--- src/rtl/ecc_read_pipe_pkg.sv ---
// Shared SECDED types and codeword layout for the Hamming memory controller read path.
// cw[0] is overall parity, powers of two are Hamming parity, data fills the remaining slots ascending.
package ecc_read_pipe_pkg;
    localparam int D_W  = 32;
    localparam int A_W  = 16;
    localparam int P_W  = 6;
    localparam int CW_W = D_W + P_W + 1;
    localparam int R_LAT [2] = '{5, 3};

    typedef enum logic [1:0] {
        ZERO = 2'd0,
        ONE  = 2'd1,
        TWO  = 2'd2
    } error_type;

    // Codeword position of data bit k: k-th non-power-of-two slot from 3 upward.
    function automatic int data_pos(input int k);
        int pos;
        int n;
        pos = 0;
        n   = 0;
        for (int i = 3; i < CW_W; i++) begin
            if ((i & (i - 1)) != 0) begin
                if (n == k) pos = i;
                n++;
            end
        end
        return pos;
    endfunction
endpackage

--- src/rtl/ecc_read_pipe_if.sv ---
// Read-return bus of one controller port: raw codeword in, corrected word out, counters, scrub handshake.
// master drives the array side and scrub_ready; slave is the read pipe.
interface ecc_read_pipe_if
    import ecc_read_pipe_pkg::*;
#(
    parameter int CNT_W = 16
);
    logic             in_valid;
    logic [A_W-1:0]   in_addr;
    logic [CW_W-1:0]  in_cw;
    logic             out_valid;
    logic [A_W-1:0]   out_addr;
    logic [D_W-1:0]   out_data;
    error_type        out_err;
    logic             cnt_clr;
    logic [CNT_W-1:0] cnt_one;
    logic [CNT_W-1:0] cnt_two;
    logic             scrub_valid;
    logic             scrub_ready;
    logic [A_W-1:0]   scrub_addr;
    logic [CW_W-1:0]  scrub_cw;
    logic             scrub_drop;

    modport master (
        output in_valid, in_addr, in_cw, cnt_clr, scrub_ready,
        input  out_valid, out_addr, out_data, out_err, cnt_one, cnt_two,
               scrub_valid, scrub_addr, scrub_cw, scrub_drop
    );

    modport slave (
        input  in_valid, in_addr, in_cw, cnt_clr, scrub_ready,
        output out_valid, out_addr, out_data, out_err, cnt_one, cnt_two,
               scrub_valid, scrub_addr, scrub_cw, scrub_drop
    );
endinterface

--- src/rtl/ecc_read_pipe_dec.sv ---
// ecc_secded_dec: combinational SECDED check/correct; TWO results pass the raw codeword through.
// Zero latency, no handshake.
module ecc_secded_dec
    import ecc_read_pipe_pkg::*;
(
    input  logic [CW_W-1:0] cw_i,
    output logic [D_W-1:0]  data_o,
    output logic [CW_W-1:0] cw_fix_o,
    output error_type       err_o
);
    logic [P_W-1:0] syn;
    logic           par;

    always_comb begin
        syn = '0;
        for (int i = 1; i < CW_W; i++) begin
            if (cw_i[i]) syn = syn ^ P_W'(i);
        end
        par = ^cw_i;
    end

    always_comb begin
        cw_fix_o = cw_i;
        err_o    = ZERO;
        if (par) begin
            // syn == 0 lands on cw[0], the overall parity bit itself
            if (syn < P_W'(CW_W)) begin
                cw_fix_o = cw_i ^ (CW_W'(1) << syn);
                err_o    = ONE;
            end else begin
                err_o = TWO;
            end
        end else if (syn != '0) begin
            err_o = TWO;
        end
        data_o = '0;
        for (int k = 0; k < D_W; k++) data_o[k] = cw_fix_o[data_pos(k)];
    end
endmodule

--- src/rtl/ecc_read_pipe.sv ---
// Read-return stage: LAT-1 plain delay stages then registered SECDED decode; read path never stalls.
// ECC_SCRUB_EN adds a one-entry scrub buffer held until scrub_ready; otherwise scrub outputs are tied low.
module ecc_read_pipe
    import ecc_read_pipe_pkg::*;
#(
    parameter int PORT_ID = 0,
    parameter int LAT     = R_LAT[PORT_ID],
    parameter int CNT_W   = 16
) (
    input logic            clk,
    input logic            rst,
    ecc_read_pipe_if.slave bus
);
    localparam int DLY = LAT - 1;

    logic            dly_vld_q  [DLY];
    logic [A_W-1:0]  dly_addr_q [DLY];
    logic [CW_W-1:0] dly_cw_q   [DLY];

    always_ff @(posedge clk) begin
        if (rst) begin
            for (int i = 0; i < DLY; i++) dly_vld_q[i] <= 1'b0;
        end else begin
            dly_vld_q[0] <= bus.in_valid;
            for (int i = 1; i < DLY; i++) dly_vld_q[i] <= dly_vld_q[i-1];
        end
    end

    always_ff @(posedge clk) begin
        dly_addr_q[0] <= bus.in_addr;
        dly_cw_q[0]   <= bus.in_cw;
        for (int i = 1; i < DLY; i++) begin
            dly_addr_q[i] <= dly_addr_q[i-1];
            dly_cw_q[i]   <= dly_cw_q[i-1];
        end
    end

    logic [D_W-1:0]  dec_data;
    logic [CW_W-1:0] dec_cw;
    error_type       dec_err;

    ecc_secded_dec u_dec (
        .cw_i     (dly_cw_q[DLY-1]),
        .data_o   (dec_data),
        .cw_fix_o (dec_cw),
        .err_o    (dec_err)
    );

    logic            out_vld_q;
    logic [A_W-1:0]  out_addr_q;
    logic [D_W-1:0]  out_data_q;
    error_type       out_err_q;
    logic [CW_W-1:0] out_cw_q;

    always_ff @(posedge clk) begin
        if (rst) begin
            out_vld_q  <= 1'b0;
            out_addr_q <= '0;
            out_data_q <= '0;
            out_err_q  <= ZERO;
        end else begin
            out_vld_q <= dly_vld_q[DLY-1];
            if (dly_vld_q[DLY-1]) begin
                out_addr_q <= dly_addr_q[DLY-1];
                out_data_q <= dec_data;
                out_err_q  <= dec_err;
            end
        end
    end

    always_ff @(posedge clk) begin
        if (dly_vld_q[DLY-1]) out_cw_q <= dec_cw;
    end

    logic             hit_one;
    logic             hit_two;
    logic [CNT_W-1:0] cnt_one_q, cnt_one_d;
    logic [CNT_W-1:0] cnt_two_q, cnt_two_d;

    assign hit_one = out_vld_q && (out_err_q == ONE);
    assign hit_two = out_vld_q && (out_err_q == TWO);

    always_comb begin
        cnt_one_d = cnt_one_q;
        cnt_two_d = cnt_two_q;
        if (bus.cnt_clr) begin
            cnt_one_d = '0;
            cnt_two_d = '0;
        end else begin
            if (hit_one && cnt_one_q != '1) cnt_one_d = cnt_one_q + CNT_W'(1);
            if (hit_two && cnt_two_q != '1) cnt_two_d = cnt_two_q + CNT_W'(1);
        end
    end

    always_ff @(posedge clk) begin
        if (rst) begin
            cnt_one_q <= '0;
            cnt_two_q <= '0;
        end else begin
            cnt_one_q <= cnt_one_d;
            cnt_two_q <= cnt_two_d;
        end
    end

    assign bus.out_valid = out_vld_q;
    assign bus.out_addr  = out_addr_q;
    assign bus.out_data  = out_data_q;
    assign bus.out_err   = out_err_q;
    assign bus.cnt_one   = cnt_one_q;
    assign bus.cnt_two   = cnt_two_q;

`ifdef ECC_SCRUB_EN
    logic            scrub_vld_q, scrub_vld_d;
    logic            scrub_drop_q, scrub_drop_d;
    logic [A_W-1:0]  scrub_addr_q, scrub_addr_d;
    logic [CW_W-1:0] scrub_cw_q, scrub_cw_d;

    // Drop is registered so it lines up with the cycle the entry would have appeared.
    always_comb begin
        scrub_vld_d  = scrub_vld_q;
        scrub_addr_d = scrub_addr_q;
        scrub_cw_d   = scrub_cw_q;
        scrub_drop_d = hit_one && scrub_vld_q && !bus.scrub_ready;
        if (hit_one && (!scrub_vld_q || bus.scrub_ready)) begin
            scrub_vld_d  = 1'b1;
            scrub_addr_d = out_addr_q;
            scrub_cw_d   = out_cw_q;
        end else if (scrub_vld_q && bus.scrub_ready) begin
            scrub_vld_d = 1'b0;
        end
    end

    always_ff @(posedge clk) begin
        if (rst) begin
            scrub_vld_q  <= 1'b0;
            scrub_drop_q <= 1'b0;
            scrub_addr_q <= '0;
            scrub_cw_q   <= '0;
        end else begin
            scrub_vld_q  <= scrub_vld_d;
            scrub_drop_q <= scrub_drop_d;
            scrub_addr_q <= scrub_addr_d;
            scrub_cw_q   <= scrub_cw_d;
        end
    end

    assign bus.scrub_valid = scrub_vld_q;
    assign bus.scrub_drop  = scrub_drop_q;
    assign bus.scrub_addr  = scrub_addr_q;
    assign bus.scrub_cw    = scrub_cw_q;
`else
    logic unused_scrub;
    assign unused_scrub    = ^{bus.scrub_ready, out_cw_q};
    assign bus.scrub_valid = 1'b0;
    assign bus.scrub_drop  = 1'b0;
    assign bus.scrub_addr  = '0;
    assign bus.scrub_cw    = '0;
`endif
endmodule

--- src/flat_wrapper.sv ---
// flat-port wrapper written by rule: the top's interface ports become plain ports
module ecc_read_pipe_flat import ecc_read_pipe_pkg::*;
#(
    parameter int PORT_ID = 0,
    parameter int LAT     = R_LAT[PORT_ID],
    parameter int CNT_W   = 16
)
  (clk, rst, bus_in_valid, bus_in_addr, bus_in_cw, bus_cnt_clr, bus_scrub_ready, bus_out_valid, bus_out_addr, bus_out_data, bus_out_err, bus_cnt_one, bus_cnt_two, bus_scrub_valid, bus_scrub_addr, bus_scrub_cw, bus_scrub_drop);
  ecc_read_pipe_if #(.CNT_W(CNT_W)) bus_i ();
  input logic clk;
  input logic rst;
  input wire logic [$bits(bus_i.in_valid)-1:0] bus_in_valid;
  input wire logic [$bits(bus_i.in_addr)-1:0] bus_in_addr;
  input wire logic [$bits(bus_i.in_cw)-1:0] bus_in_cw;
  input wire logic [$bits(bus_i.cnt_clr)-1:0] bus_cnt_clr;
  input wire logic [$bits(bus_i.scrub_ready)-1:0] bus_scrub_ready;
  output wire logic [$bits(bus_i.out_valid)-1:0] bus_out_valid;
  output wire logic [$bits(bus_i.out_addr)-1:0] bus_out_addr;
  output wire logic [$bits(bus_i.out_data)-1:0] bus_out_data;
  output wire logic [$bits(bus_i.out_err)-1:0] bus_out_err;
  output wire logic [$bits(bus_i.cnt_one)-1:0] bus_cnt_one;
  output wire logic [$bits(bus_i.cnt_two)-1:0] bus_cnt_two;
  output wire logic [$bits(bus_i.scrub_valid)-1:0] bus_scrub_valid;
  output wire logic [$bits(bus_i.scrub_addr)-1:0] bus_scrub_addr;
  output wire logic [$bits(bus_i.scrub_cw)-1:0] bus_scrub_cw;
  output wire logic [$bits(bus_i.scrub_drop)-1:0] bus_scrub_drop;
  assign bus_i.in_valid = bus_in_valid;
  assign bus_i.in_addr = bus_in_addr;
  assign bus_i.in_cw = bus_in_cw;
  assign bus_i.cnt_clr = bus_cnt_clr;
  assign bus_i.scrub_ready = bus_scrub_ready;
  assign bus_out_valid = bus_i.out_valid;
  assign bus_out_addr = bus_i.out_addr;
  assign bus_out_data = bus_i.out_data;
  assign bus_out_err = bus_i.out_err;
  assign bus_cnt_one = bus_i.cnt_one;
  assign bus_cnt_two = bus_i.cnt_two;
  assign bus_scrub_valid = bus_i.scrub_valid;
  assign bus_scrub_addr = bus_i.scrub_addr;
  assign bus_scrub_cw = bus_i.scrub_cw;
  assign bus_scrub_drop = bus_i.scrub_drop;
  ecc_read_pipe #(.PORT_ID(PORT_ID), .LAT(LAT), .CNT_W(CNT_W)) u_core (.clk(clk), .rst(rst), .bus(bus_i));
endmodule
--- config.mk ---
export PLATFORM = ihp-sg13g2
export DESIGN_NAME = ecc_read_pipe_flat
export DESIGN_NICKNAME = d
export VERILOG_FILES = /design/src/rtl/ecc_read_pipe_pkg.sv /design/src/rtl/ecc_read_pipe_if.sv /design/src/rtl/ecc_read_pipe_dec.sv /design/src/rtl/ecc_read_pipe.sv /design/src/flat_wrapper.sv
export SDC_FILE = /design/constraint.sdc
export NUM_CORES = 1
export LEC_CHECK = 0
export BUFFER_PORTS_ARGS = -buffer_cell sg13g2_buf_4
export CAP_MARGIN = 10
export CORE_AREA = 25 25 215 255
export CTS_BUF_LIST = sg13g2_buf_4 sg13g2_buf_8 sg13g2_buf_16
export CTS_CLUSTER_SIZE = 4
export DETAILED_ROUTE_END_ITERATION = 12
export DIE_AREA = 0 0 240 280
export PLACE_DENSITY_LB_ADDON = 0.12
export SKIP_LAST_GASP = 1
export SLEW_MARGIN = 20
export SYNTH_ARGS = -nofsm -noshare
export SYNTH_HDL_FRONTEND = slang
export SYNTH_SLANG_ARGS = --single-unit
--- constraint.sdc ---
create_clock -name clk -period 2.3 [get_ports clk]
set_clock_uncertainty 0.1 [all_clocks]
set_input_delay 0.23 -clock clk [delete_from_list [all_inputs] [get_ports clk]]
set_output_delay 0.23 -clock clk [all_outputs]
set_load 0.1 [all_outputs]
==> impl_results.md, run 1 <==
- Status: complete, but fails checks
- Violated checks: fanout limit
- CP Buf/Inv Count: 0
- CP max stage delay: 0.34 ns
- Clock-pin slew on the worst setup and hold paths: 0.02 ns
- All-Layer GR Usage: 6.71%
- Dominant cells by area after synthesis: dfrbpq_1 (71%), xnor2_1 (5.3%), buf_1 (3.2%)
- Area grow syn2layout: 45.0%
- Slowest cell on crit path: xnor2_1
- Global route total overflow: 0
- Fin worst setup slack: around 0.17 ns
- Max frequency: between 400 and 500 MHz
- Crit. Startpoint: u_core.dly_cw_q[3][23]$_DFF_P_
- Rows: 60
- Leading area contributor after synthesis: dfrbpq_1
- Maximum buffer depth of the clock tree: 3
- Placer Congestion: 0.568
- Number of fill cells: 1734
- R2R Setup Slk: ~0.17 ns
- Final setup vio count: 0
- Max-fanout violation count: 1
- Distinct cells, synth: 34
- Crit Path Class: register to register
- First-pass DRT Iterations: 4
- HP Start: u_core.dly_cw_q[1][5]$_DFF_P_
- Synth Warn #: 1
- First-pass GRT wire length: 52.3 mm
- Share of cells above drive strength 1: between 10% and 20%
- Largest net degree at the start of global routing: 17
- Final worst path period share: 92.6%
- Setup TNS: 0 ns
- Element type at the critical path start: register
- Die area: 67200 um2
- Worst setup EP type: register
- MaxCap Viol Count: 0
- Relative slew slack: between 80% and 90%
- Worst R2R Start: u_core.dly_cw_q[3][23]$_DFF_P_
- CTS root buf: buf_8
- Io pins: 200
- Final wirelength: around 34 mm
- PD cells: 551 nW/um2
- Vias per inst: 4.90
- CP Data Arrival Time: 2.29 ns
- Antenna viol nets, final: 0
- Inserted Clock Buffers: 94
- Crit-path cells: xnor2_1 > xnor2_1 > xnor2_1 > xnor2_1 > xnor2_1 > nand2_1 > o21ai_1 > nand3_1
- Hpwl dp: 25.1 mm
- Initial drt markers: between 400 and 500
- Count of pins over their slew limit: 0
- Most Frequent Cell on Critical Path: xnor2_1
- Worst-case vdd ir drop: 16300 uV
- Worst Path Max Fanout: 8
- Die width: 240 um
- Buffers on Ports: 141
- Synth top area share: 70.9%
- Setup WS pre-CTS: 0.184 ns
- Crit-path leading delay family: XOR/XNOR gates
- Clock Latency Late Sink: about 0.39 ns
- Well Taps: 0
- Hold Path Class: register to register
- Clock sinks: 307
- Vias in the first global route: 7807
- Worst-Margin Slew: roughly 0.40 ns
- Inserted Diodes: 0
- Leakage: 1050 nW
- Sink of the worst hold path: u_core.dly_cw_q[2][5]$_DFF_P_
- DRC viols: 0
- Synthesized area: 21200 um2
- Starting Density: 49.5%
- Final min period: 2.13 ns
- Worst flop-to-flop path endpoint: u_core.bus.out_data[5]$_SDFFE_PP0P_
- Syn_area_per_cell: roughly 23 um2
- Initial antenna violation count: 0
- Die H: 280 um
- # resized after CTS: 0
- Sequential area share after synthesis: a little under three quarters
- Worst reg-to-reg path cell count: 8
- Unrepaired setup endpoints after global routing: no
- Vias: approximately 7500
- Hold path depth: 0
- WP data required: 2.46 ns
- Final hold violation count: 0
- Synth Register Bits: a little over 300
- Core area: about 43000 um2
- Nets: ~1600
- Drt wl/cell: 22.5 um
- Mapped Cells: 924
- H-tree depth: 4
- TritonCTS clock tree: done
==> cell type report <==
cell class	instances	area, um2	share of cell area, %
inverter	14	76.2	0.248
clock inverter	1	5.44	0.0177
tie	364	2640	8.59
clock buffer	97	4380	14.2
multi-input combinational	495	5250	17.1
sequential	307	15000	48.9
timing repair buffer	251	3370	11.0
==> layer usage <==
metal | GRT usage [%] | up-vias | wire length [um]
Metal5 | 0 | - | 57
Metal4 | 0.0261 | 5 | 1030
Metal3 | 10.6 | 188 | 15000
Metal2 | 16.9 | 3133 | 18300
Metal1 | - | 4168 | -
==> cells in the final DEF, fill, tap and decap left out <==
cell type,instances
and4_1,3
a21oi_2,1
buf_1,50
and3_1,28
o21ai_1,33
nand3_1,67
dlygate4sd3_1,58
nand2_1,46
a21oi_1,27
buf_4,141
or4_1,1
tielo,57
tiehi,307
nor2_1,49
buf_16,96
nor3_1,8
inv_1,15
a21o_1,1
or3_1,1
nand4_1,12
nand3b_1,2
buf_2,2
nor4_1,27
xor2_1,35
buf_8,1
a22oi_1,30
or2_1,2
nor2b_1,32
mux2_1,4
nand2b_1,1
xnor2_1,77
nand2_2,3
and2_1,3
dfrbpq_1,307
a221oi_1,1
or2_2,1
==> cells by family (layout without fill, tap and decap cells) <==
family | count (synthesis) | count (layout) | share of synthesized area (%)
AOI/OAI and AO/OA | 93 | 93 | 4.30
and+or+nand+nor | 286 | 286 | 12.4
DFF | 307 | 307 | 70.9
buffers and inverters | 120 | 363 | 4.30
muxes | 4 | 4 | 0.342
xor gates and xnor gates | 112 | 112 | 7.66
other | 2 | 364 | 0.0684
==> what timing repair did <==
| item | 4_1_cts | 5_1_grt |
|---|---|---|
| hold buffers | 58 | 0 |
| endpoints found under the setup margin | 0 | 0 |
| setup buffers | 0 | 0 |
| hold endpoints to repair | 58 | 0 |
==> state kept, by name, indices dropped and copies added (netlist names) <==
name,count
u_core.bus.out_data,32
u_core.bus.out_addr,16
u_core.bus.out_err,2
u_core.dly_vld_q,4
u_core.dly_addr_q,64
u_core.bus.cnt_one,16
u_core.dly_cw_q,156
u_core.bus.cnt_two,16
u_core.bus.out_valid,1
==> metrics by stage <==
stage                     power, mW  utilization, %  area, um2  hold slack, ns  std cells
after detailed placement       8.78            59.3      25400          0.0842       1373
after global routing           17.4            71.7      30800          0.0764       1529
after floorplan                8.53               -      23800          0.0836       1286
final                          17.0            71.7      30800          0.0790       1529
after global placement         8.76            59.3      25400          0.0838       1373
after CTS                      17.0            71.7      30800          0.0757       1529
==> worst reg2reg max path: stages, from the launching register on <==
cell and delay (ns):
dfrbpq_1 0.24, xnor2_1 0.20, xnor2_1 0.23, xnor2_1 0.16, xnor2_1 0.15, xnor2_1 0.34
nand2_1 0.33, o21ai_1 0.16, nand3_1 0.10
==> Yosys cell counts <==
| cell | number |
|---|---|
| nand4_1 | 12 |
| xor2_1 | 35 |
| nand3b_1 | 2 |
| a21oi_2 | 1 |
| nand3_1 | 67 |
| buf_4 | 3 |
| a21oi_1 | 27 |
| mux2_1 | 4 |
| tiehi | 1 |
| and3_1 | 28 |
| buf_2 | 7 |
| tielo | 1 |
| nand2b_1 | 1 |
| or2_1 | 2 |
| or2_2 | 1 |
| nor4_1 | 27 |
| buf_1 | 94 |
| nor2_1 | 49 |
| nor2b_1 | 32 |
| and2_1 | 3 |
| dfrbpq_1 | 307 |
| nor3_1 | 8 |
| nand2_2 | 3 |
| buf_8 | 2 |
| inv_1 | 14 |
| or4_1 | 1 |
| xnor2_1 | 77 |
| o21ai_1 | 33 |
| a221oi_1 | 1 |
| or3_1 | 1 |
| and4_1 | 3 |
| nand2_1 | 46 |
| a21o_1 | 1 |
| a22oi_1 | 30 |
==> how the worst max path moves through the flow <==
stage | end | slack [ns] | cells after the start
floorplan | u_core.bus.cnt_two[6]$_SDFFE_PP0P_ | 0.46 | 9
global placement | u_core.bus.out_data[5]$_SDFFE_PP0P_ | 0.23 | 8
detailed placement | u_core.bus.out_data[5]$_SDFFE_PP0P_ | 0.18 | 8
CTS | u_core.bus.out_data[5]$_SDFFE_PP0P_ | 0.18 | 8
global route | u_core.bus.out_data[5]$_SDFFE_PP0P_ | 0.02 | 8
finish | u_core.bus.out_data[5]$_SDFFE_PP0P_ | 0.17 | 8
==> power by group <==
group          internal (mW)  switching, mW
logic                  0.398           1.06
clock network           6.06           2.05
registers               7.33         0.0518
(Power assumes the default switching activity.)
==> inputs of run 2 (changes only) <==
--- a/config.mk
+++ b/config.mk
@@ -7,11 +7,11 @@
 export LEC_CHECK = 0
 export BUFFER_PORTS_ARGS = -buffer_cell sg13g2_buf_4
 export CAP_MARGIN = 10
-export CORE_AREA = 25 25 215 255
+export CORE_AREA = 25 25 265 316
 export CTS_BUF_LIST = sg13g2_buf_4 sg13g2_buf_8 sg13g2_buf_16
 export CTS_CLUSTER_SIZE = 4
 export DETAILED_ROUTE_END_ITERATION = 12
-export DIE_AREA = 0 0 240 280
+export DIE_AREA = 0 0 290 341
 export PLACE_DENSITY_LB_ADDON = 0.12
 export SKIP_LAST_GASP = 1
 export SLEW_MARGIN = 20
==> impl_results.md, run 2 (synthesized netlist as in run 1, its figures left out) <==
- Total Power: 17.1 mW (was 17.0 mW)
- Initial antenna violation count: 0 (unchanged)
- Crit-path cells: xnor2_1 > xnor2_1 > xnor2_1 > xnor2_1 > xnor2_1 > nand2_2 > o21ai_1 > nand3_1 (was xnor2_1 > xnor2_1 > xnor2_1 > xnor2_1 > xnor2_1 > nand2_1 > o21ai_1 > nand3_1)
- R2R Setup Slk: 0.26 ns (was 0.17 ns)
- Relative slew slack: 82.5% (was 84.1%)
- H-tree depth: 4 (unchanged)
- Die H: 341 um (was 280 um)
- Global route total overflow: 0 (unchanged)
- Worst setup EP type: register (unchanged)
- Unrepaired setup endpoints after global routing: no (unchanged)
- Hold path depth: 0 (unchanged)
- Buffers on Ports: 141 (unchanged)
- MaxCap Viol Count: 0 (unchanged)
- First-pass GRT wire length: 54.6 mm (was 52.3 mm)
- Largest net degree at the start of global routing: 17 (unchanged)
- PD cells: 555 nW/um2 (was 551 nW/um2)
- Most frequent cells in the layout: dfrbpq_1 (307), tiehi (307), buf_4 (142) (was dfrbpq_1 (307), tiehi (307), buf_4 (141))
- Hpwl dp: 27.1 mm (was 25.1 mm)
- Final wirelength: 36.0 mm (was 34.4 mm)
- Worst-case vdd ir drop: 5740 uV (was 16300 uV)
- CP max stage delay: 0.34 ns (about the same)
- Crit Path Class: register to register (unchanged)
- Post-CTS Repair Setup Buffers: 0 (unchanged)
- Core area: 68800 um2 (was 42900 um2)
- Worst reg-to-reg path cell count: 8 (unchanged)
- Vias in the first global route: 7915 (was 7807)
- TritonCTS clock tree: done (unchanged)
- Maximum buffer depth of the clock tree: 3 (unchanged)
- Status: complete, but fails checks (unchanged)
- Final worst path period share: 88.5% (was 92.6%)
- Element type at the critical path start: register (unchanged)
- Sink of the worst hold path: u_core.dly_cw_q[2][34]$_DFF_P_ (was u_core.dly_cw_q[2][5]$_DFF_P_)
- Count of pins over their slew limit: 0 (unchanged)
- Final min period: 2.04 ns (was 2.13 ns)
- Worst flop-to-flop path endpoint: u_core.bus.out_data[1]$_SDFFE_PP0P_ (was u_core.bus.out_data[5]$_SDFFE_PP0P_)
- CP Data Arrival Time: 2.11 ns (was 2.29 ns)
- Clock sinks: 307 (unchanged)
- Worst-Margin Slew: 0.438 ns (was 0.399 ns)
- Violated checks: fanout limit (unchanged)
- Final cell count without fillers: 1533 (was 1529)
- Vias: 7432 (was 7494)
- Rows: 76 (was 60)
- Setup TNS: 0 ns (unchanged)
- CTS root buf: buf_16 (was buf_8)
- Final hold violation count: 0 (unchanged)
- Io pins: 200 (unchanged)
- Drt wl/cell: 23.5 um (was 22.5 um)
- Nets: 1591 (was 1587)
- HP Start: u_core.dly_cw_q[1][34]$_DFF_P_ (was u_core.dly_cw_q[1][5]$_DFF_P_)
- Inst Count DP: 1379 (was 1373)
- Final setup vio count: 0 (unchanged)
- Antenna viol nets, final: 0 (unchanged)
- Leakage: 2640 nW (was 1050 nW)
- Starting Density: 30.8% (was 49.5%)
- Placer Congestion: 0.538 (was 0.568)
- Initial drt markers: 224 (was 442)
- WP data required: 2.38 ns (was 2.46 ns)
- Share of cells above drive strength 1: 16.1% (was 16.0%)
- Inserted Clock Buffers: 94 (unchanged)
- Clock Latency Late Sink: 0.32 ns (was 0.39 ns)
- # resized after CTS: 0 (unchanged)
- Hold Path Class: register to register (unchanged)
- Vias per inst: 4.85 (was 4.90)
- DRC viols: 0 (unchanged)
- Area grow syn2layout: 45.2% (was 45.0%)
- Die width: 290 um (was 240 um)
- Clock-pin slew on the worst setup and hold paths: 0.02 ns (about the same)
- Worst R2R Start: u_core.dly_cw_q[3][23]$_DFF_P_ (unchanged)
- Max frequency: 491 MHz (was 469 MHz)
- Slowest cell on crit path: xnor2_1 (unchanged)
- Max reg flops: 156 (unchanged)
- Worst Path Max Fanout: 8 (unchanged)
- Biggest register: u_core.dly_cw_q (unchanged)
- Most Frequent Cell on Critical Path: xnor2_1 (unchanged)
- Inserted Diodes: 0 (unchanged)
- First-pass DRT Iterations: 4 (unchanged)
- Max-fanout violation count: 1 (unchanged)
- All-Layer GR Usage: 4.84% (was 6.71%)
- Well Taps: 0 (unchanged)
- Fin worst setup slack: 0.264 ns (was 0.170 ns)
- Die area: 98900 um2 (was 67200 um2)
- Setup WS pre-CTS: 0.262 ns (was 0.184 ns)
## run 2: cell types whose count changed in the layout (fill, tap and decap cells not counted), sizes merged
cell,change
buf,+6
dlygate4sd3,-2
## run 2: per-stage QoR
stage | cell area [um2] | utilization, % | hold WS, ns
global route | 30800 | 44.8 | 0.0380
finish | 30800 | 44.8 | 0.0820
CTS | 30800 | 44.8 | 0.0797
floorplan | 23800 | - | 0.0836
global placement | 25500 | 37.0 | 0.0837
detailed placement | 25500 | 37.0 | 0.0842
## run 2: power breakdown
group | switching (mW) | internal [mW]
combinational | 1.09 | 0.440
sequential | 0.0519 | 7.33
clock | 2.08 | 6.09
total | 3.22 | 13.9
## run 2: cell type report
type	instances	area, um2
tie	364	2640
sequential	307	15000
multi-input combinational	495	5250
clock inverter	1	5.44
fill	3923	38000
timing repair buffer	255	3390
inverter	14	76.2
clock buffer	97	4400
## run 2: repair_timing
| item | in CTS | in global routing |
|---|---|---|
| hold buffers | 56 | 0 |
| setup endpoints to repair | 0 | 0 |
| hold endpoints to repair | 56 | 0 |
## run 2: worst max-delay path by stage
stage,to,startpoint,cells past startpoint,slack [ns]
6_report,u_core.bus.out_data[1]$_SDFFE_PP0P_,u_core.dly_cw_q[3][23]$_DFF_P_,8,0.26
5_1_grt,u_core.bus.out_data[8]$_SDFFE_PP0P_,u_core.dly_cw_q[3][23]$_DFF_P_,8,0.03
4_1_cts,u_core.bus.out_data[23]$_SDFFE_PP0P_,u_core.dly_cw_q[3][23]$_DFF_P_,8,0.24
3_5_place_dp,u_core.bus.out_data[23]$_SDFFE_PP0P_,u_core.dly_cw_q[3][23]$_DFF_P_,8,0.26
3_3_place_gp,u_core.bus.out_data[10]$_SDFFE_PP0P_,u_core.dly_cw_q[3][23]$_DFF_P_,8,0.26
2_1_floorplan,u_core.bus.cnt_two[6]$_SDFFE_PP0P_,u_core.bus.cnt_two[1]$_SDFFE_PP0P_,9,0.46
## run 2: metal layers
layer	wire length, um	global-route usage, %	up-vias
Metal1	-	-	4205
Metal2	18600	11.2	3161
Metal3	17200	8.43	64
Metal4	223	0	2
Metal5	27	0	-
## run 2: critical path, delay by kind of cell (launching register included)
kind             cells  cell delay [ns]
XOR/XNOR             5             1.04
AO/OA/AOI/OAI        1             0.14
AND/OR/NAND/NOR      2             0.38
flip-flops           1             0.24
